===== src/rtl/ahbl_apb3_bridge_multi_if.sv =====
// AHB-Lite slave side and APB3 master side of the bridge, bundled.
// "slave" is the bridge's view; "master" is the surrounding bus/fabric view.
interface ahbl_apb3_bridge_multi_if #(
  parameter int APB_SLOTS   = 16,
  parameter int PADDR_WIDTH = 32
);
  logic                   HSEL;
  logic [31:0]            HADDR;
  logic                   HWRITE;
  logic [1:0]             HTRANS;
  logic [2:0]             HSIZE;
  logic [31:0]            HWDATA;
  logic                   HREADYIN;
  logic                   HREADYOUT;
  logic [31:0]            HRDATA;
  logic                   HRESP;
  logic [APB_SLOTS-1:0]   PSEL;
  logic [PADDR_WIDTH-1:0] PADDR;
  logic                   PWRITE;
  logic                   PENABLE;
  logic [31:0]            PWDATA;
  logic [31:0]            PRDATA;
  logic                   PREADY;
  logic                   PSLVERR;
  logic                   TMO_PULSE;

  modport slave (
    input  HSEL, HADDR, HWRITE, HTRANS, HSIZE, HWDATA, HREADYIN,
    output HREADYOUT, HRDATA, HRESP,
    output PSEL, PADDR, PWRITE, PENABLE, PWDATA,
    input  PRDATA, PREADY, PSLVERR,
    output TMO_PULSE
  );

  modport master (
    output HSEL, HADDR, HWRITE, HTRANS, HSIZE, HWDATA, HREADYIN,
    input  HREADYOUT, HRDATA, HRESP,
    input  PSEL, PADDR, PWRITE, PENABLE, PWDATA,
    output PRDATA, PREADY, PSLVERR,
    input  TMO_PULSE
  );
endinterface


===== src/rtl/ahbl_apb3_bridge_multi.sv =====
// AHB-Lite to APB3 bridge with configurable slot decode, PADDR width and
// optional PREADY timeout. Every output is registered from the next state.
module ahbl_apb3_bridge_multi #(
  parameter int APB_SLOTS   = 16,
  parameter int SLOT_SHIFT  = 8,
  parameter int PADDR_WIDTH = 32,
  parameter int TIMEOUT     = 0
) (
  input logic                      HCLK,
  input logic                      HRESET,
  ahbl_apb3_bridge_multi_if.slave  bus
);

  localparam int CNT_W = (TIMEOUT > 0) ? $clog2(TIMEOUT + 1) : 1;

  typedef enum logic [2:0] {IDLE, LATCH, SETUP, ACCESS, ERR1, ERR2} state_t;

  state_t               state, state_nxt;
  logic [3:0]           slot_q;
  logic [3:0]           slot_in;
  logic [CNT_W-1:0]     cnt;
  logic [APB_SLOTS-1:0] sel_onehot;
  logic                 accept, in_range, tmo_fire, done_ok;
  logic                 unused_bits;

  assign slot_in    = bus.HADDR[SLOT_SHIFT+3:SLOT_SHIFT];
  assign accept     = bus.HSEL & bus.HREADYIN & bus.HTRANS[1];
  assign in_range   = {1'b0, slot_in} < 5'(APB_SLOTS);
  assign sel_onehot = APB_SLOTS'(1) << slot_q;
  // Size is fixed at 32 bits and SEQ/NONSEQ are treated alike.
  assign unused_bits = ^{bus.HSIZE, bus.HTRANS[0], bus.HADDR};

  always_comb begin
    state_nxt = state;
    tmo_fire  = 1'b0;
    done_ok   = 1'b0;
    case (state)
      IDLE:   if (accept) state_nxt = in_range ? LATCH : ERR1;
      LATCH:  state_nxt = SETUP;
      SETUP:  state_nxt = ACCESS;
      ACCESS: begin
        if (bus.PREADY) begin
          if (bus.PSLVERR) state_nxt = ERR1;
          else begin
            state_nxt = IDLE;
            done_ok   = 1'b1;
          end
        end else if (TIMEOUT > 0 && cnt == CNT_W'(TIMEOUT - 1)) begin
          // This stalled cycle is the TIMEOUT-th one; abandon the access.
          state_nxt = ERR1;
          tmo_fire  = 1'b1;
        end
      end
      ERR1:    state_nxt = ERR2;
      ERR2:    state_nxt = IDLE;
      default: state_nxt = IDLE;
    endcase
  end

  always_ff @(posedge HCLK) begin
    if (HRESET) begin
      state         <= IDLE;
      cnt           <= '0;
      slot_q        <= '0;
      bus.HREADYOUT <= 1'b1;
      bus.HRESP     <= 1'b0;
      bus.HRDATA    <= '0;
      bus.PSEL      <= '0;
      bus.PENABLE   <= 1'b0;
      bus.PWRITE    <= 1'b0;
      bus.PADDR     <= '0;
      bus.PWDATA    <= '0;
      bus.TMO_PULSE <= 1'b0;
    end else begin
      state         <= state_nxt;
      bus.HREADYOUT <= (state_nxt == IDLE) || (state_nxt == ERR2);
      bus.HRESP     <= (state_nxt == ERR1) || (state_nxt == ERR2);
      bus.PENABLE   <= (state_nxt == ACCESS);
      bus.PSEL      <= (state_nxt == SETUP || state_nxt == ACCESS) ? sel_onehot : '0;
      bus.TMO_PULSE <= tmo_fire;
      if (state == IDLE && accept) begin
        slot_q     <= slot_in;
        bus.PADDR  <= bus.HADDR[PADDR_WIDTH-1:0];
        bus.PWRITE <= bus.HWRITE;
      end
      // HWDATA belongs to the AHB data phase, i.e. the cycle after acceptance.
      if (state == LATCH) bus.PWDATA <= bus.HWDATA;
      if (done_ok && !bus.PWRITE) bus.HRDATA <= bus.PRDATA;
      if (state_nxt == SETUP) cnt <= '0;
      else if (TIMEOUT > 0 && state == ACCESS && !bus.PREADY) cnt <= cnt + 1'b1;
    end
  end

endmodule


===== src/flat_wrapper.sv =====
// flat-port wrapper written by rule: the top's interface ports become plain ports
module ahbl_apb3_bridge_multi_flat 
#(
  parameter int APB_SLOTS   = 16,
  parameter int SLOT_SHIFT  = 8,
  parameter int PADDR_WIDTH = 32,
  parameter int TIMEOUT     = 0
)
  (HCLK, HRESET, bus_HSEL, bus_HADDR, bus_HWRITE, bus_HTRANS, bus_HSIZE, bus_HWDATA, bus_HREADYIN, bus_HREADYOUT, bus_HRDATA, bus_HRESP, bus_PSEL, bus_PADDR, bus_PWRITE, bus_PENABLE, bus_PWDATA, bus_PRDATA, bus_PREADY, bus_PSLVERR, bus_TMO_PULSE);
  ahbl_apb3_bridge_multi_if #(.APB_SLOTS(APB_SLOTS), .PADDR_WIDTH(PADDR_WIDTH)) bus_i ();
  input logic HCLK;
  input logic HRESET;
  input wire logic [$bits(bus_i.HSEL)-1:0] bus_HSEL;
  input wire logic [$bits(bus_i.HADDR)-1:0] bus_HADDR;
  input wire logic [$bits(bus_i.HWRITE)-1:0] bus_HWRITE;
  input wire logic [$bits(bus_i.HTRANS)-1:0] bus_HTRANS;
  input wire logic [$bits(bus_i.HSIZE)-1:0] bus_HSIZE;
  input wire logic [$bits(bus_i.HWDATA)-1:0] bus_HWDATA;
  input wire logic [$bits(bus_i.HREADYIN)-1:0] bus_HREADYIN;
  output wire logic [$bits(bus_i.HREADYOUT)-1:0] bus_HREADYOUT;
  output wire logic [$bits(bus_i.HRDATA)-1:0] bus_HRDATA;
  output wire logic [$bits(bus_i.HRESP)-1:0] bus_HRESP;
  output wire logic [$bits(bus_i.PSEL)-1:0] bus_PSEL;
  output wire logic [$bits(bus_i.PADDR)-1:0] bus_PADDR;
  output wire logic [$bits(bus_i.PWRITE)-1:0] bus_PWRITE;
  output wire logic [$bits(bus_i.PENABLE)-1:0] bus_PENABLE;
  output wire logic [$bits(bus_i.PWDATA)-1:0] bus_PWDATA;
  input wire logic [$bits(bus_i.PRDATA)-1:0] bus_PRDATA;
  input wire logic [$bits(bus_i.PREADY)-1:0] bus_PREADY;
  input wire logic [$bits(bus_i.PSLVERR)-1:0] bus_PSLVERR;
  output wire logic [$bits(bus_i.TMO_PULSE)-1:0] bus_TMO_PULSE;
  assign bus_i.HSEL = bus_HSEL;
  assign bus_i.HADDR = bus_HADDR;
  assign bus_i.HWRITE = bus_HWRITE;
  assign bus_i.HTRANS = bus_HTRANS;
  assign bus_i.HSIZE = bus_HSIZE;
  assign bus_i.HWDATA = bus_HWDATA;
  assign bus_i.HREADYIN = bus_HREADYIN;
  assign bus_HREADYOUT = bus_i.HREADYOUT;
  assign bus_HRDATA = bus_i.HRDATA;
  assign bus_HRESP = bus_i.HRESP;
  assign bus_PSEL = bus_i.PSEL;
  assign bus_PADDR = bus_i.PADDR;
  assign bus_PWRITE = bus_i.PWRITE;
  assign bus_PENABLE = bus_i.PENABLE;
  assign bus_PWDATA = bus_i.PWDATA;
  assign bus_i.PRDATA = bus_PRDATA;
  assign bus_i.PREADY = bus_PREADY;
  assign bus_i.PSLVERR = bus_PSLVERR;
  assign bus_TMO_PULSE = bus_i.TMO_PULSE;
  ahbl_apb3_bridge_multi #(.APB_SLOTS(APB_SLOTS), .SLOT_SHIFT(SLOT_SHIFT), .PADDR_WIDTH(PADDR_WIDTH), .TIMEOUT(TIMEOUT)) u_core (.HCLK(HCLK), .HRESET(HRESET), .bus(bus_i));
endmodule

===== config.mk =====
export PLATFORM = asap7
export DESIGN_NAME = ahbl_apb3_bridge_multi_flat
export DESIGN_NICKNAME = d
export VERILOG_FILES = /design/src/rtl/ahbl_apb3_bridge_multi_if.sv /design/src/rtl/ahbl_apb3_bridge_multi.sv /design/src/flat_wrapper.sv
export SDC_FILE = /design/constraint.sdc
export NUM_CORES = 1
export LEC_CHECK = 0
export ABC_AREA = 1
export BUFFER_PORTS_ARGS = -buffer_cell BUFx4_ASAP7_75t_R
export CORE_ASPECT_RATIO = 0.5
export CORE_UTILIZATION = 50
export CORNER = WC
export CTS_CLUSTER_DIAMETER = 50
export DETAILED_ROUTE_END_ITERATION = 8
export PLACE_DENSITY_LB_ADDON = 0.08
export SKIP_CTS_REPAIR_TIMING = 1
export SLEW_MARGIN = 10
export SYNTH_ARGS = -nofsm -noshare
export SYNTH_HDL_FRONTEND = slang
export SYNTH_SLANG_ARGS = --single-unit

===== constraint.sdc =====
# times in ps, capacitances in fF
create_clock -name HCLK -period 470 [get_ports HCLK]
set_input_delay 23.5 -clock HCLK [delete_from_list [all_inputs] [get_ports HCLK]]
set_output_delay 23.5 -clock HCLK [all_outputs]
set_load 10 [all_outputs]

===== asap7_excerpts/config.mk =====
# Some lines of asap7/config.mk
# A value set with ?= is a default, which the design's own settings replace.
export DONT_USE_CELLS          = *x1p*_ASAP7* *xp*_ASAP7*
export DONT_USE_CELLS          += SDF* ICG*
export PLACE_DENSITY ?= 0.60
export MIN_ROUTING_LAYER       ?= M2
export MIN_CLK_ROUTING_LAYER   ?= M4
export MAX_ROUTING_LAYER       ?= M7

===== asap7_excerpts/tech.lef =====
# Some lines of asap7/lef/asap7_tech_1x_201209.lef
LAYER M1
  TYPE ROUTING ;
  DIRECTION VERTICAL ;
  PITCH 0.036 ;
  WIDTH 0.018 ;
END M1
LAYER M2
  TYPE ROUTING ;
  DIRECTION HORIZONTAL ;
  WIDTH 0.018 ;
  PITCH 0.045 0.036 ;
END M2
LAYER M3
  TYPE ROUTING ;
  DIRECTION VERTICAL ;
  PITCH 0.036 ;
  WIDTH 0.018 ;
END M3
LAYER M4
  TYPE ROUTING ;
  DIRECTION HORIZONTAL ;
  PITCH 0.048 ;
  WIDTH 0.024 ;
END M4
LAYER M5
  TYPE ROUTING ;
  DIRECTION VERTICAL ;
  PITCH 0.048 ;
  WIDTH 0.024 ;
END M5
LAYER M6
  TYPE ROUTING ;
  DIRECTION HORIZONTAL ;
  PITCH 0.064 ;
  WIDTH 0.032 ;
END M6
LAYER M7
  TYPE ROUTING ;
  DIRECTION VERTICAL ;
  PITCH 0.064 ;
  WIDTH 0.032 ;
  TYPE ROUTING ;
  DIRECTION VERTICAL ;
END M7
# Some lines of asap7/lef/asap7sc7p5t_28_R_1x_220121a.lef
SITE asap7sc7p5t
  CLASS CORE ;
  SIZE 0.054 BY 0.270 ;
END asap7sc7p5t

===== asap7_excerpts/setRC.tcl =====
# Some lines of asap7/setRC.tcl
# Resistance in kohm and capacitance in fF, per um of wire. Final timing uses extracted values instead.
set_layer_rc -layer M2 -resistance 4.62311E-02 -capacitance 1.84542E-01
set_layer_rc -layer M3 -resistance 3.63251E-02 -capacitance 1.53955E-01
set_layer_rc -layer M4 -resistance 2.03083E-02 -capacitance 1.89434E-01
set_layer_rc -layer M5 -resistance 1.93005E-02 -capacitance 1.71593E-01
set_layer_rc -layer M6 -resistance 1.18619E-02 -capacitance 1.76146E-01
set_layer_rc -layer M7 -resistance 1.25311E-02 -capacitance 1.47030E-01
set_wire_rc -signal -resistance 3.23151E-02 -capacitance 1.73323E-01
set_wire_rc -clock -resistance 5.13971E-02 -capacitance 1.44549E-01

===== asap7_excerpts/cells.lib =====
/* Parts of the Liberty data used for synthesis and timing (excerpt, values as in the source). It
   holds, for a selection of cell families, the type with the most total area after synthesis of the
   first run. It also covers part of the worst setup path after synthesis of the first run. Some of
   that path's arcs have their delay table, with only the index points near the path's slews and
   loads. The other tables are samples, cut to their first index points. Units and nominal
   conditions, the same in each file, are given once. Everything else is left out. */
/* asap7/lib/NLDM/asap7sc7p5t_INVBUF_RVT_SS_nldm_220122.lib.gz */
library (asap7sc7p5t_INVBUF_RVT_SS_nldm_211120) {
  delay_model : table_lookup;
  capacitive_load_unit (1,ff);
  leakage_power_unit : "1pW";
  time_unit : "1ps";
  voltage_unit : "1V";
  nom_temperature : 100;
  nom_voltage : 0.63;
  operating_conditions (PVT_0P63V_100C) {
    process : 1;
    temperature : 100;
    voltage : 0.63;
  }
  lu_table_template (delay_template_7x7_x1) {
    variable_1 : input_net_transition;
    variable_2 : total_output_net_capacitance;
  }
  cell (BUFx6f_ASAP7_75t_R) {
    area : 0.1458;
    pin (Y) {
      direction : output;
      function : "A";
      max_capacitance : 184.32;
      timing () {
        related_pin : "A";
        timing_sense : positive_unate;
        timing_type : combinational;
        cell_rise (delay_template_7x7_x1) {
          index_1 ("10, 20, 40");
          index_2 ("5.76, 11.52");
          values ( \
            "26.2877, 32.9521", \
            "29.8465, 36.5101", \
            "36.4116, 43.1712" \
          );
        }
      }
    }
    pin (A) {
      direction : input;
      capacitance : 1.11924;
    }
  }
}
/* asap7/lib/NLDM/asap7sc7p5t_OA_RVT_SS_nldm_211120.lib.gz */
library (asap7sc7p5t_OA_RVT_SS_nldm_211120) {
  lu_table_template (delay_template_7x7_x1) {
    variable_1 : input_net_transition;
    variable_2 : total_output_net_capacitance;
  }
  cell (OAI21x1_ASAP7_75t_R) {
    area : 0.11664;
    leakage_power () {
      value : 1909.21;
    }
    pin (Y) {
      direction : output;
      function : "(!A1 * !A2) + (!B)";
      max_capacitance : 46.08;
      timing () {
        related_pin : "A2";
        timing_sense : negative_unate;
        timing_type : combinational;
        cell_fall (delay_template_7x7_x1) {
          index_1 ("10, 20, 40, 80");
          index_2 ("1.44, 2.88");
          values ( \
            "15.5577, 21.8697", \
            "18.25, 24.5321", \
            "22.7291, 29.7873", \
            "29.6402, 38.1555" \
          );
        }
      }
    }
    pin (A1) {
      direction : input;
      capacitance : 1.02824;
    }
    pin (A2) {
      direction : input;
      capacitance : 0.874367;
    }
    pin (B) {
      direction : input;
      capacitance : 1.16756;
    }
  }
}
/* asap7/lib/NLDM/asap7sc7p5t_SEQ_RVT_SS_nldm_220123.lib */
library (asap7sc7p5t_SEQ_RVT_SS_nldm_220123) {
  lu_table_template (delay_template_7x7) {
    variable_1 : input_net_transition;
    variable_2 : total_output_net_capacitance;
  }
  power_lut_template (passive_power_template_7x1) {
    variable_1 : input_transition_time;
  }
  cell (DFFHQNx1_ASAP7_75t_R) {
    area : 0.2916;
    leakage_power () {
      value : 3148.24;
    }
    pin (QN) {
      direction : output;
      function : "IQN";
      max_capacitance : 46.08;
      timing () {
        related_pin : "CLK";
        timing_sense : non_unate;
        timing_type : rising_edge;
        cell_fall (delay_template_7x7) {
          index_1 ("5, 10, 20");
          index_2 ("2.88, 5.76");
          values ( \
            "90.3294, 109.369", \
            "92.1511, 111.196", \
            "95.7604, 114.813" \
          );
        }
      }
    }
    pin (CLK) {
      direction : input;
      capacitance : 0.446638;
      internal_power () {
        when : "(!D * !QN)";
        fall_power (passive_power_template_7x1) {
          index_1 ("5, 10, 20");
          values ( \
            "0.451302, 0.449199, 0.445102" \
          );
        }
      }
    }
    pin (D) {
      direction : input;
      capacitance : 0.524726;
    }
    ff (IQN,IQNN) {
      clocked_on : "CLK";
      next_state : "!D";
    }
  }
}
/* asap7/lib/NLDM/asap7sc7p5t_SIMPLE_RVT_SS_nldm_211120.lib.gz */
library (asap7sc7p5t_SIMPLE_RVT_SS_nldm_211120) {
  lu_table_template (delay_template_7x7_x1) {
    variable_1 : input_net_transition;
    variable_2 : total_output_net_capacitance;
  }
  cell (AND2x2_ASAP7_75t_R) {
    area : 0.08748;
    leakage_power () {
      value : 2258.46;
    }
    pin (Y) {
      direction : output;
      function : "(A * B)";
      max_capacitance : 92.16;
    }
    pin (A) {
      direction : input;
      capacitance : 0.447496;
    }
    pin (B) {
      direction : input;
      capacitance : 0.490388;
    }
  }
  cell (NAND2x2_ASAP7_75t_R) {
    area : 0.1458;
    pin (Y) {
      direction : output;
      function : "(!A) + (!B)";
      max_capacitance : 92.16;
      timing () {
        related_pin : "A";
        timing_sense : negative_unate;
        timing_type : combinational;
        cell_rise (delay_template_7x7_x1) {
          index_1 ("10, 20, 40, 80");
          index_2 ("2.88, 5.76");
          values ( \
            "21.4107, 30.8339", \
            "24.9434, 34.3372", \
            "32.4294, 42.0363", \
            "43.7543, 56.1302" \
          );
        }
      }
    }
    pin (A) {
      direction : input;
      capacitance : 1.79122;
    }
    pin (B) {
      direction : input;
      capacitance : 1.91095;
    }
  }
  cell (NOR2x2_ASAP7_75t_R) {
    area : 0.1458;
    pin (Y) {
      direction : output;
      function : "(!A * !B)";
      max_capacitance : 92.16;
      timing () {
        related_pin : "B";
        timing_sense : negative_unate;
        timing_type : combinational;
        cell_rise (delay_template_7x7_x1) {
          index_1 ("20, 40, 80");
          index_2 ("1.44, 2.88");
          values ( \
            "16.6781, 21.4803", \
            "20.7427, 27.0768", \
            "25.6614, 34.1829" \
          );
        }
        cell_fall (delay_template_7x7_x1) {
          index_1 ("40, 80");
          index_2 ("1.44, 2.88, 5.76");
          values ( \
            "20.764, 25.9905, 34.0992", \
            "28.0662, 35.3628, 46.5631" \
          );
        }
      }
    }
    pin (A) {
      direction : input;
      capacitance : 1.81013;
    }
    pin (B) {
      direction : input;
      capacitance : 1.92722;
    }
  }
}

# Word-level counts from Yosys, hierarchy flattened
# Index checks and enable logic that the tools add are counted.
dict set report op_classes {
  n_reduce_logical 9
  bitwise 3
  mux 7
  shift 1
  n_eq_ne 8
}
# cell n
set ops {}
lappend ops {{<< shifter 1 x 4 -> 16 bit (first input constant)} 1}
lappend ops {{one-hot mux 3 bit (5 select lines)} 1}
lappend ops {{equality test 3 x 2 -> 1 bit (second input constant)} 4}
lappend ops {{equality test 3 bit (second input constant)} 3}
lappend ops {{2-to-1 mux 3 bit} 3}
lappend ops {{logical NOT 3 bit} 2}
lappend ops {{equality test 3 x 1 -> 1 bit (second input constant)} 1}
lappend ops {{logical OR 1 bit} 3}
lappend ops {{2-to-1 mux 1 bit} 3}
lappend ops {{bitwise AND 1 bit} 2}
lappend ops {{logical AND 1 bit} 2}
lappend ops {{OR reduction 2 bit} 1}
lappend ops {{logical NOT 1 bit} 1}
lappend ops {{inverter 1 bit} 1}
dict set report word_totals {
  register_bits 123
  in_bits 108
  out_inout_bits 117
  word_cells 38
}

# Longest topological paths before layout
# Gate-level depths: netlist of the first run.
dict set report depth {
  word_depth 8
  depth_mapped 8
  depth_no_buf 5
}

# Least setup slack after synthesis of the first run
# Ideal clock, no wire load.
dict set report synth_path {
  path_type {reg-to-reg}
  from {register u_core.state[0]}
  to {register, netlist name u_core.bus.PADDR[11]}
  period_less_slack_ps 338.0
  path_stages_with_launch 8
  n_path_buf 2
  t_arrival_ps 308.1
  setup_slack_ps 132.0
  setup_ps 30.0
  t_required_ps 440.0
  path_cell_list {DFFHQNx1 NAND2x2 NOR2x2 NAND2x2 BUFx6f BUFx6f OAI21x1 NOR2x2}
}
dict set report synth_via {
  elab_chain_cells 2
}
# item line_no
set synth_rtl {}
lappend synth_rtl {{start: declaration} ahbl_apb3_bridge_multi.sv:18} ;# state_t state, state_nxt;
lappend synth_rtl {{start signal: assignment} ahbl_apb3_bridge_multi.sv:75} ;# state <= state_nxt;
lappend synth_rtl {{logical NOT 3 bit} ahbl_apb3_bridge_multi.sv:81} ;# if (state == IDLE && accept) begin
lappend synth_rtl {{logical AND 1 bit} ahbl_apb3_bridge_multi.sv:81}
# Every way passes these cells.
# A chain may end at the register's enable or synchronous reset.

# Worst setup path in the final report of the first run
dict set report layout_path {
  from {register u_core.state[0]}
  to {register, netlist name u_core.bus.PADDR[18]}
}
dict set report layout_via {
  elab_chain_cells 2
}
# item line_no
set layout_rtl {}
lappend layout_rtl {{logical NOT 3 bit} ahbl_apb3_bridge_multi.sv:81}
lappend layout_rtl {{logical AND 1 bit} ahbl_apb3_bridge_multi.sv:81}
# Every way passes these cells.

# The excerpt's cells in the synthesized netlist of the first run
# cell n total_area_um2
set synth_cells_by_type {}
lappend synth_cells_by_type {DFFHQNx1 118 34.409}
lappend synth_cells_by_type {AND2x2 99 8.661}
lappend synth_cells_by_type {OAI21x1 66 7.698}
lappend synth_cells_by_type {NOR2x2 45 6.561}
lappend synth_cells_by_type {BUFx6f 14 2.041}
lappend synth_cells_by_type {NAND2x2 3 0.437}
lappend synth_cells_by_type {{types not in the excerpt (21)} 271 20.937}
lappend synth_cells_by_type {total 616 80.744}

# Worst setup path after synthesis of the first run, arc by arc
# Ideal clock, no wire load.
dict set report synth_launch {
  path_type {reg-to-reg}
  launch_clk_at_ps 0.0
}
# cell pins edge_in_out in_slew_ps load_cap_fF cell_delay_ps
set synth_arcs {}
lappend synth_arcs {DFFHQNx1 {CLK to QN} {rise to fall} 0.0 4.98 102.4}
lappend synth_arcs {NAND2x2 {A to Y} {fall to rise} 74.4 3.37 44.2}
lappend synth_arcs {NOR2x2 {B to Y} {rise to fall} 49.5 1.73 23.7}
lappend synth_arcs {NAND2x2 {A to Y} {fall to rise} 24.3 3.39 28.2}
lappend synth_arcs {BUFx6f {A to Y} {rise to rise} 36.2 7.21 36.9}
lappend synth_arcs {BUFx6f {A to Y} {rise to rise} 23.8 8.74 34.5}
lappend synth_arcs {OAI21x1 {A2 to Y} {rise to fall} 27.0 1.92 22.0}
lappend synth_arcs {NOR2x2 {B to Y} {fall to rise} 36.5 0.52 16.2}
dict set report synth_path_end {
  t_arrival_ps 308.1
  t_required_ps 440.0
  setup_slack_ps 132.0
}

==> flow_results.xml, run 1 <==
<?xml version="1.0" encoding="UTF-8"?>
<metrics>
  <group name="timing">
    <metric name="tcrit_tclk_final" unit="%">85.2</metric>
    <metric name="fin_tns_setup" unit="ps">0</metric>
    <metric name="time_the_final_worst_path_needs_with_i_o_delays_and_setup" unit="ps">401</metric>
    <metric name="fin_ws" unit="ps">69.3</metric>
    <metric name="setup_viol_count_final" unit="">0</metric>
    <metric name="timing.final.hold_violations" unit="">35</metric>
    <metric name="final_max_slew_viol_count" unit="">0</metric>
    <metric name="slew_headroom" unit="%">39.4</metric>
    <metric name="worst_clock_skew" unit="ps">7.35</metric>
    <metric name="fmax" unit="MHz">2500</metric>
    <metric name="worst-slew-pin-transition" unit="ps">194</metric>
    <metric name="rsz0062_at_grt" unit="">false</metric>
    <metric name="fin_worst_hold_slack" unit="ps">-46.6</metric>
  </group>
  <group name="routing">
    <metric name="detail_route.iter0.violations" unit="">122</metric>
    <metric name="routed-wl-m4" unit="microns">166</metric>
    <metric name="detail_route.wirelength" unit="mm">1.73</metric>
    <metric name="wl_m2" unit="microns">652</metric>
    <metric name="via_per_inst" unit="">5.75</metric>
    <metric name="ant_nets" unit="">0</metric>
    <metric name="detailedRoute.firstPassIterationCount" unit="">4</metric>
    <metric name="detailroute.via_count" unit="">6250</metric>
    <metric name="post-route-drc-count" unit="">0</metric>
    <metric name="wl_m3" unit="microns">781</metric>
    <metric name="drt-wirelength-per-cell" unit="microns">1.59</metric>
  </group>
  <group name="power">
    <metric name="leakage" unit="uW">1.90</metric>
    <metric name="post-layout-total-power" unit="uW">656</metric>
    <metric name="ir_drop_worst_vdd" unit="mV">2.32</metric>
    <metric name="cellPowerDensity" unit="nW/um^2">5440</metric>
  </group>
  <group name="yosys">
    <metric name="netlist-cell-type-count" unit="">27</metric>
    <metric name="synthesis.instances" unit="">616</metric>
    <metric name="synth_largest_type_area_fraction" unit="%">42.6</metric>
    <metric name="postSynthRegisterBits" unit="">118</metric>
    <metric name="synth_async_sr_flop_share" unit="%">0</metric>
    <metric name="synth.area.top_cells" unit="">DFFHQNx1_ASAP7_75t_R (43%), AND2x2_ASAP7_75t_R (11%), OAI21x1_ASAP7_75t_R (9.5%)</metric>
    <metric name="seq_area_frac_synth" unit="%">42.6</metric>
    <metric name="mappedNetlistArea" unit="sq um">80.7</metric>
    <metric name="synth_top_cells_by_count" unit="">INVx1_ASAP7_75t_R (119), DFFHQNx1_ASAP7_75t_R (118), AND2x2_ASAP7_75t_R (99)</metric>
    <metric name="yosysTopAreaCell" unit="">DFFHQNx1_ASAP7_75t_R</metric>
    <metric name="post-synth-top-count-cell" unit="">INVx1_ASAP7_75t_R</metric>
    <metric name="mappedNetlistNets" unit="">724</metric>
    <metric name="avgSynthCellArea" unit="sq um">0.131</metric>
    <metric name="synthFlopType" unit="">DFFHQNx1_ASAP7_75t_R</metric>
    <metric name="ys.warnings.count" unit="">1</metric>
  </group>
  <group name="floorplanning">
    <metric name="die-height" unit="microns">11.0</metric>
    <metric name="placement_rows" unit="">32</metric>
    <metric name="boundaryPins" unit="">225</metric>
    <metric name="initial_cell_density_of_the_core" unit="%">52.1</metric>
    <metric name="die-area" unit="sq um">219</metric>
    <metric name="fp.coreArea" unit="sq um">155</metric>
    <metric name="die-width" unit="microns">20.0</metric>
  </group>
  <group name="place">
    <metric name="post-place-cells" unit="">873</metric>
    <metric name="dp_worst_setup_slack" unit="ps">86.9</metric>
    <metric name="post-dp-hpwl" unit="mm">1.15</metric>
    <metric name="finalWeightedCongestion" unit="">0.552</metric>
    <metric name="port_buffers" unit="">219</metric>
  </group>
  <group name="global_routing">
    <metric name="global_route.usage.total" unit="%">8.67</metric>
    <metric name="grt_pass1_wl" unit="mm">2.43</metric>
    <metric name="gr-total-overflow" unit="">0</metric>
    <metric name="grt_max_degree" unit="">65</metric>
    <metric name="via_count_of_the_first_global_routing_pass" unit="">5146</metric>
  </group>
  <group name="final_layout">
    <metric name="fillCellCount" unit="">730</metric>
    <metric name="post_route_cells_drive_above_1_share" unit="%">61.2</metric>
    <metric name="post_layout_nonfiller_instances" unit="">1087</metric>
    <metric name="antenna_diode_instance_count" unit="">0</metric>
    <metric name="area_delta_synth_final" unit="%">49.2</metric>
    <metric name="num-nets-final" unit="">1119</metric>
  </group>
  <group name="critical_path">
    <metric name="worst-setup-path-type" unit="">reg2reg</metric>
    <metric name="critical_path.cell_chain" unit="">NAND2x2 &gt; NOR2x2 &gt; NAND2x2 &gt; BUFx5 &gt; OAI21x1 &gt; BUFx2 &gt; NOR2x2</metric>
    <metric name="timing.reg2reg.worst_path_depth" unit="">7</metric>
    <metric name="cp_data_arrival_time" unit="ps">500</metric>
    <metric name="worstPathMaxFanout" unit="">44</metric>
    <metric name="crit_path_max_incr_delay" unit="ps">113</metric>
    <metric name="worst-endpoint-required" unit="ps">570</metric>
    <metric name="critical_path.slowest_cell" unit="">DFFHQNx1_ASAP7_75t_R</metric>
    <metric name="setup.worst_path.start_class" unit="">register</metric>
    <metric name="worstSetupEndpointType" unit="">register</metric>
  </group>
  <group name="clock_tree">
    <metric name="cts_max_level" unit="">4</metric>
    <metric name="cts_made_buffers" unit="">17</metric>
    <metric name="numClockSinks" unit="">118</metric>
    <metric name="clk_transition_reported_paths" unit="ps">21</metric>
    <metric name="clock-root-buffer" unit="">BUFx4_ASAP7_75t_R</metric>
    <metric name="clock_latency" unit="ps">121</metric>
    <metric name="tritoncts" unit="">done</metric>
    <metric name="number_of_buffers_on_the_longest_clock_path" unit="">2</metric>
  </group>
  <group name="hold_path">
    <metric name="worst_hold_depth" unit="">3</metric>
    <metric name="timing.hold.worst.class" unit="">in2reg</metric>
  </group>
  <group name="outcome">
    <metric name="failed_checks" unit="">negative hold slack</metric>
    <metric name="run_status" unit="">complete, but fails checks</metric>
  </group>
  <group name="flow_run">
    <metric name="max-cap-violations" unit="">0</metric>
  </group>
</metrics>
-- critical path: cells and delay by family (launching register included) --
family | cells | cell delay, ps
buffers and inverters | 2 | 114
DFF | 1 | 113
and+or+nand+nor | 4 | 106
AOI/OAI and AO/OA | 1 | 32
-- worst paths after layout --
check	from	slack, ps	to
setup reg to reg	u_core.state[0]	69	u_core.bus.PADDR[18]
hold / removal	bus_HADDR[19]	-47	u_core.bus.PADDR[19]
setup / recovery	u_core.state[0]	69	u_core.bus.PADDR[18]
hold reg to reg	u_core.bus.HRDATA[0]	101	u_core.bus.HRDATA[0]
-- sequential cells by signal, indices dropped and copies added (netlist names) --
signal	count
u_core.bus.PWDATA	32
u_core.bus.PSEL	16
u_core.bus.PWRITE	1
u_core.bus.PADDR	29
u_core.state	3
u_core.bus.HREADYOUT	1
u_core.bus.PENABLE	1
u_core.bus.HRDATA	32
u_core.slot_q	3
-- cell families after synthesis --
logic type	share of synthesized area, %
compound gates	14.2
xor+xnor	0.199
buf+inv	12.0
flops	42.6
other cells	0.0542
simple gates	30.9
-- power breakdown --
group | switching (uW) | internal [uW]
clock | 95.6 | 180
sequential | 4.62 | 246
combinational | 66.7 | 61.1
-- layer usage --
metal	share of wire, %	track usage, %	up-vias
M3	45	14.0	339
M7	0	0	-
M6	0	0	0
M5	7.2	5.23	0
M4	9.6	5.69	145
M2	38	18.4	3146
M1	-	-	2620
-- layout by cell type, fill, tap and decap left out --
| cell type | Yosys | final |
|---|---|---|
| BUFx4_ASAP7_75t_R | 0 | 220 |
| INVx1_ASAP7_75t_R | 119 | 119 |
| XOR2x2_ASAP7_75t_R | 1 | 1 |
| INVx5_ASAP7_75t_R | 0 | 1 |
| AO21x1_ASAP7_75t_R | 1 | 1 |
| NAND3x2_ASAP7_75t_R | 1 | 1 |
| BUFx5_ASAP7_75t_R | 2 | 4 |
| NOR2x1_ASAP7_75t_R | 56 | 56 |
| AOI21x1_ASAP7_75t_R | 2 | 2 |
| BUFx10_ASAP7_75t_R | 0 | 21 |
| NOR2x2_ASAP7_75t_R | 45 | 45 |
| BUFx24_ASAP7_75t_R | 0 | 1 |
| BUFx3_ASAP7_75t_R | 4 | 3 |
| INVx4_ASAP7_75t_R | 1 | 1 |
| BUFx6f_ASAP7_75t_R | 14 | 1 |
| OR3x1_ASAP7_75t_R | 8 | 8 |
| TIELOx1_ASAP7_75t_R | 1 | 1 |
| BUFx2_ASAP7_75t_R | 9 | 186 |
| NAND2x2_ASAP7_75t_R | 3 | 3 |
| INVx3_ASAP7_75t_R | 1 | 4 |
| NOR3x1_ASAP7_75t_R | 17 | 17 |
| AND2x2_ASAP7_75t_R | 99 | 99 |
| BUFx4f_ASAP7_75t_R | 4 | 2 |
| AND3x1_ASAP7_75t_R | 3 | 3 |
| AOI211x1_ASAP7_75t_R | 1 | 1 |
| OAI21x1_ASAP7_75t_R | 66 | 66 |
| OA21x2_ASAP7_75t_R | 32 | 32 |
| NAND2x1_ASAP7_75t_R | 5 | 5 |
| INVx2_ASAP7_75t_R | 1 | 1 |
| DFFHQNx1_ASAP7_75t_R | 118 | 118 |
-- through the flow --
stage          cell area (sq um)  util (%)
2_1_floorplan               80.7         -
3_3_place_gp                 102      65.6
3_5_place_dp                 102      65.6
4_1_cts                      107      69.2
5_1_grt                      121      77.8
6_report                     121      77.8
-- area by class of cell --
type	instances	area, sq um	share of cell area, %
multi-input combinational	340	36.6	30.4
clock buffer	27	5.21	4.32
timing repair buffer	411	36.6	30.4
inverter	122	5.45	4.53
tie	1	0.0437	0.0363
sequential	118	34.4	28.6
tap	64	1.87	1.55
clock inverter	4	0.292	0.242
(Power assumes the default switching activity.)
==> inputs of run 2 (changes only) <==
CELL_PAD_IN_SITES_DETAIL_PLACEMENT = 0   (was default)
CELL_PAD_IN_SITES_GLOBAL_PLACEMENT = 2   (was default)
CORE_UTILIZATION = 31   (was 50)
==> flow_results.xml, run 2 (synthesis results as in run 1) <==
<?xml version="1.0" encoding="UTF-8"?>
<metrics>
  <group name="final_layout">
    <metric name="area_delta_synth_final" unit="%">51.2</metric>
    <metric name="post_route_cells_drive_above_1_share" unit="%">60.8</metric>
    <metric name="biggestRegsByFlops" unit="">u_core.bus.HRDATA: 32 flops, u_core.bus.PWDATA: 32 flops, u_core.bus.PADDR: 29 flops</metric>
    <metric name="most_common_cell_after_layout_fill_and_taps_aside" unit="">BUFx4_ASAP7_75t_R</metric>
    <metric name="final_cell_mix" unit="">BUFx4_ASAP7_75t_R (219), BUFx2_ASAP7_75t_R (176), INVx1_ASAP7_75t_R (119)</metric>
    <metric name="antenna_diode_instance_count" unit="">0</metric>
    <metric name="final_design_area_no_fill" unit="sq um">122</metric>
    <metric name="num-nets-final" unit="">1109</metric>
  </group>
  <group name="timing">
    <metric name="slew_headroom" unit="%">37.0</metric>
    <metric name="worst-slew-pin-transition" unit="ps">202</metric>
    <metric name="rsz0062_at_grt" unit="">false</metric>
    <metric name="timing.final.hold_violations" unit="">0</metric>
    <metric name="time_the_final_worst_path_needs_with_i_o_delays_and_setup" unit="ps">410</metric>
    <metric name="setup_viol_count_final" unit="">0</metric>
    <metric name="final_max_slew_viol_count" unit="">0</metric>
    <metric name="fin_tns_setup" unit="ps">0</metric>
    <metric name="fin_worst_hold_slack" unit="ps">2.10</metric>
    <metric name="worst_clock_skew" unit="ps">8.22</metric>
    <metric name="fmax" unit="MHz">2440</metric>
    <metric name="tcrit_tclk_final" unit="%">87.2</metric>
  </group>
  <group name="floorplanning">
    <metric name="boundaryPins" unit="">225</metric>
    <metric name="placement_rows" unit="">41</metric>
    <metric name="initial_cell_density_of_the_core" unit="%">32.0</metric>
    <metric name="die-width" unit="microns">24.8</metric>
    <metric name="die-area" unit="sq um">333</metric>
    <metric name="die-height" unit="microns">13.4</metric>
    <metric name="fp.coreArea" unit="sq um">252</metric>
  </group>
  <group name="place">
    <metric name="dpl_cell_area" unit="sq um">103</metric>
    <metric name="post-dp-hpwl" unit="mm">1.32</metric>
    <metric name="finalWeightedCongestion" unit="">0.532</metric>
    <metric name="port_buffers" unit="">219</metric>
  </group>
  <group name="flow_run">
    <metric name="max-cap-violations" unit="">0</metric>
  </group>
  <group name="clock_tree">
    <metric name="cts_made_buffers" unit="">17</metric>
    <metric name="clock_latency" unit="ps">111</metric>
    <metric name="numClockSinks" unit="">118</metric>
    <metric name="clock-root-buffer" unit="">BUFx8_ASAP7_75t_R</metric>
    <metric name="tritoncts" unit="">done</metric>
    <metric name="cts_max_level" unit="">4</metric>
    <metric name="number_of_buffers_on_the_longest_clock_path" unit="">2</metric>
    <metric name="clk_transition_reported_paths" unit="ps">17</metric>
  </group>
  <group name="routing">
    <metric name="drt-wirelength-per-cell" unit="microns">1.62</metric>
    <metric name="via_per_inst" unit="">5.49</metric>
    <metric name="detail_route.wirelength" unit="mm">1.77</metric>
    <metric name="detail_route.iter0.violations" unit="">78</metric>
    <metric name="ant_nets" unit="">0</metric>
    <metric name="detailedRoute.firstPassIterationCount" unit="">2</metric>
    <metric name="post-route-drc-count" unit="">0</metric>
    <metric name="detailroute.via_count" unit="">6011</metric>
  </group>
  <group name="critical_path">
    <metric name="setup.worst_path.start_class" unit="">register</metric>
    <metric name="critical_path.cell_chain" unit="">BUFx2 &gt; NAND2x2 &gt; NOR2x2 &gt; NAND2x2 &gt; BUFx6f &gt; OAI21x1 &gt; NOR2x2</metric>
    <metric name="cp_data_arrival_time" unit="ps">497</metric>
    <metric name="startpoint" unit="">u_core.state[0]</metric>
    <metric name="worstPathMaxFanout" unit="">20</metric>
    <metric name="worst-endpoint-required" unit="ps">557</metric>
    <metric name="worst-path-buf-inv" unit="">2</metric>
    <metric name="worst_path_dominant_cell_family" unit="">simple AND/OR/NAND/NOR gates</metric>
    <metric name="worst-setup-path-type" unit="">reg2reg</metric>
    <metric name="worstSetupEndpointType" unit="">register</metric>
    <metric name="crit_path_max_incr_delay" unit="ps">103</metric>
    <metric name="reg2reg_setup_slack" unit="ps">60</metric>
    <metric name="ff_to_ff_start" unit="">u_core.state[0]</metric>
    <metric name="critical_path.slowest_cell" unit="">DFFHQNx1_ASAP7_75t_R</metric>
  </group>
  <group name="power">
    <metric name="leakage" unit="uW">1.95</metric>
    <metric name="cellPowerDensity" unit="nW/um^2">5880</metric>
    <metric name="ir_drop_worst_vdd" unit="mV">2.72</metric>
    <metric name="post-layout-total-power" unit="uW">718</metric>
  </group>
  <group name="global_routing">
    <metric name="via_count_of_the_first_global_routing_pass" unit="">5425</metric>
    <metric name="grt_max_degree" unit="">48</metric>
    <metric name="gr-total-overflow" unit="">0</metric>
    <metric name="grt_pass1_wl" unit="mm">2.70</metric>
    <metric name="global_route.usage.total" unit="%">6.60</metric>
  </group>
  <group name="hold_path">
    <metric name="timing.hold.worst.class" unit="">in2reg</metric>
    <metric name="hold_path.startpoint" unit="">HRESET</metric>
  </group>
  <group name="outcome">
    <metric name="run_status" unit="">finished clean</metric>
  </group>
</metrics>
## run 2: cell types whose count changed in the layout (fill, tap and decap cells not counted)
cell and change:
BUFx4f_ASAP7_75t_R +2, BUFx3_ASAP7_75t_R -2, BUFx6f_ASAP7_75t_R +9, BUFx2_ASAP7_75t_R -10, BUFx8_ASAP7_75t_R +1, BUFx5_ASAP7_75t_R -4
BUFx24_ASAP7_75t_R -1, BUFx16f_ASAP7_75t_R +16, BUFx4_ASAP7_75t_R -1, BUFx10_ASAP7_75t_R -18, INVx3_ASAP7_75t_R -3
## run 2: worst register-to-register path, delay by kind of cell, from the launching register on
family | cells | stage delay [ps]
compound gates | 1 | 35
simple gates | 4 | 134
buf+inv | 2 | 113
flops | 1 | 103
## run 2: cell type report
| type | count | area (sq um) |
|---|---|---|
| fillers | 1381 | 130 |
| tie cells | 1 | 0.0437 |
| flip-flops and latches | 118 | 34.4 |
| clock buffers | 29 | 6.75 |
| repair buffers | 401 | 36.4 |
| multi-input cells | 340 | 36.6 |
| clock inverters | 1 | 0.0729 |
| inverters | 122 | 5.45 |
| well taps | 82 | 2.39 |
## run 2: routing by layer
layer,GRT usage (%),wire (microns)
M6,0,0
M7,0,0
M4,3.73,132
M2,13.1,682
M3,11.7,793
M5,4.47,160
## run 2: where the power goes
part	switching, uW	internal, uW
clock network	107	231
registers	4.52	247
logic	66.2	60.8
## run 2: worst paths after layout
| kind | cells past startpoint | end |
|---|---|---|
| min | 4 | u_core.bus.PENABLE |
| max | 7 | u_core.bus.PADDR[16] |
| min reg2reg | 2 | u_core.bus.PWDATA[5] |
| max reg2reg | 7 | u_core.bus.PADDR[16] |
## run 2: per-stage QoR
step	cells	setup slack [ps]	util [%]
floorplan	616	132	-
global placement	897	62.7	40.9
detailed placement	897	63.3	40.9
CTS	927	61.0	43.6
global route	1094	43.7	48.4
finish	1094	60.0	48.4
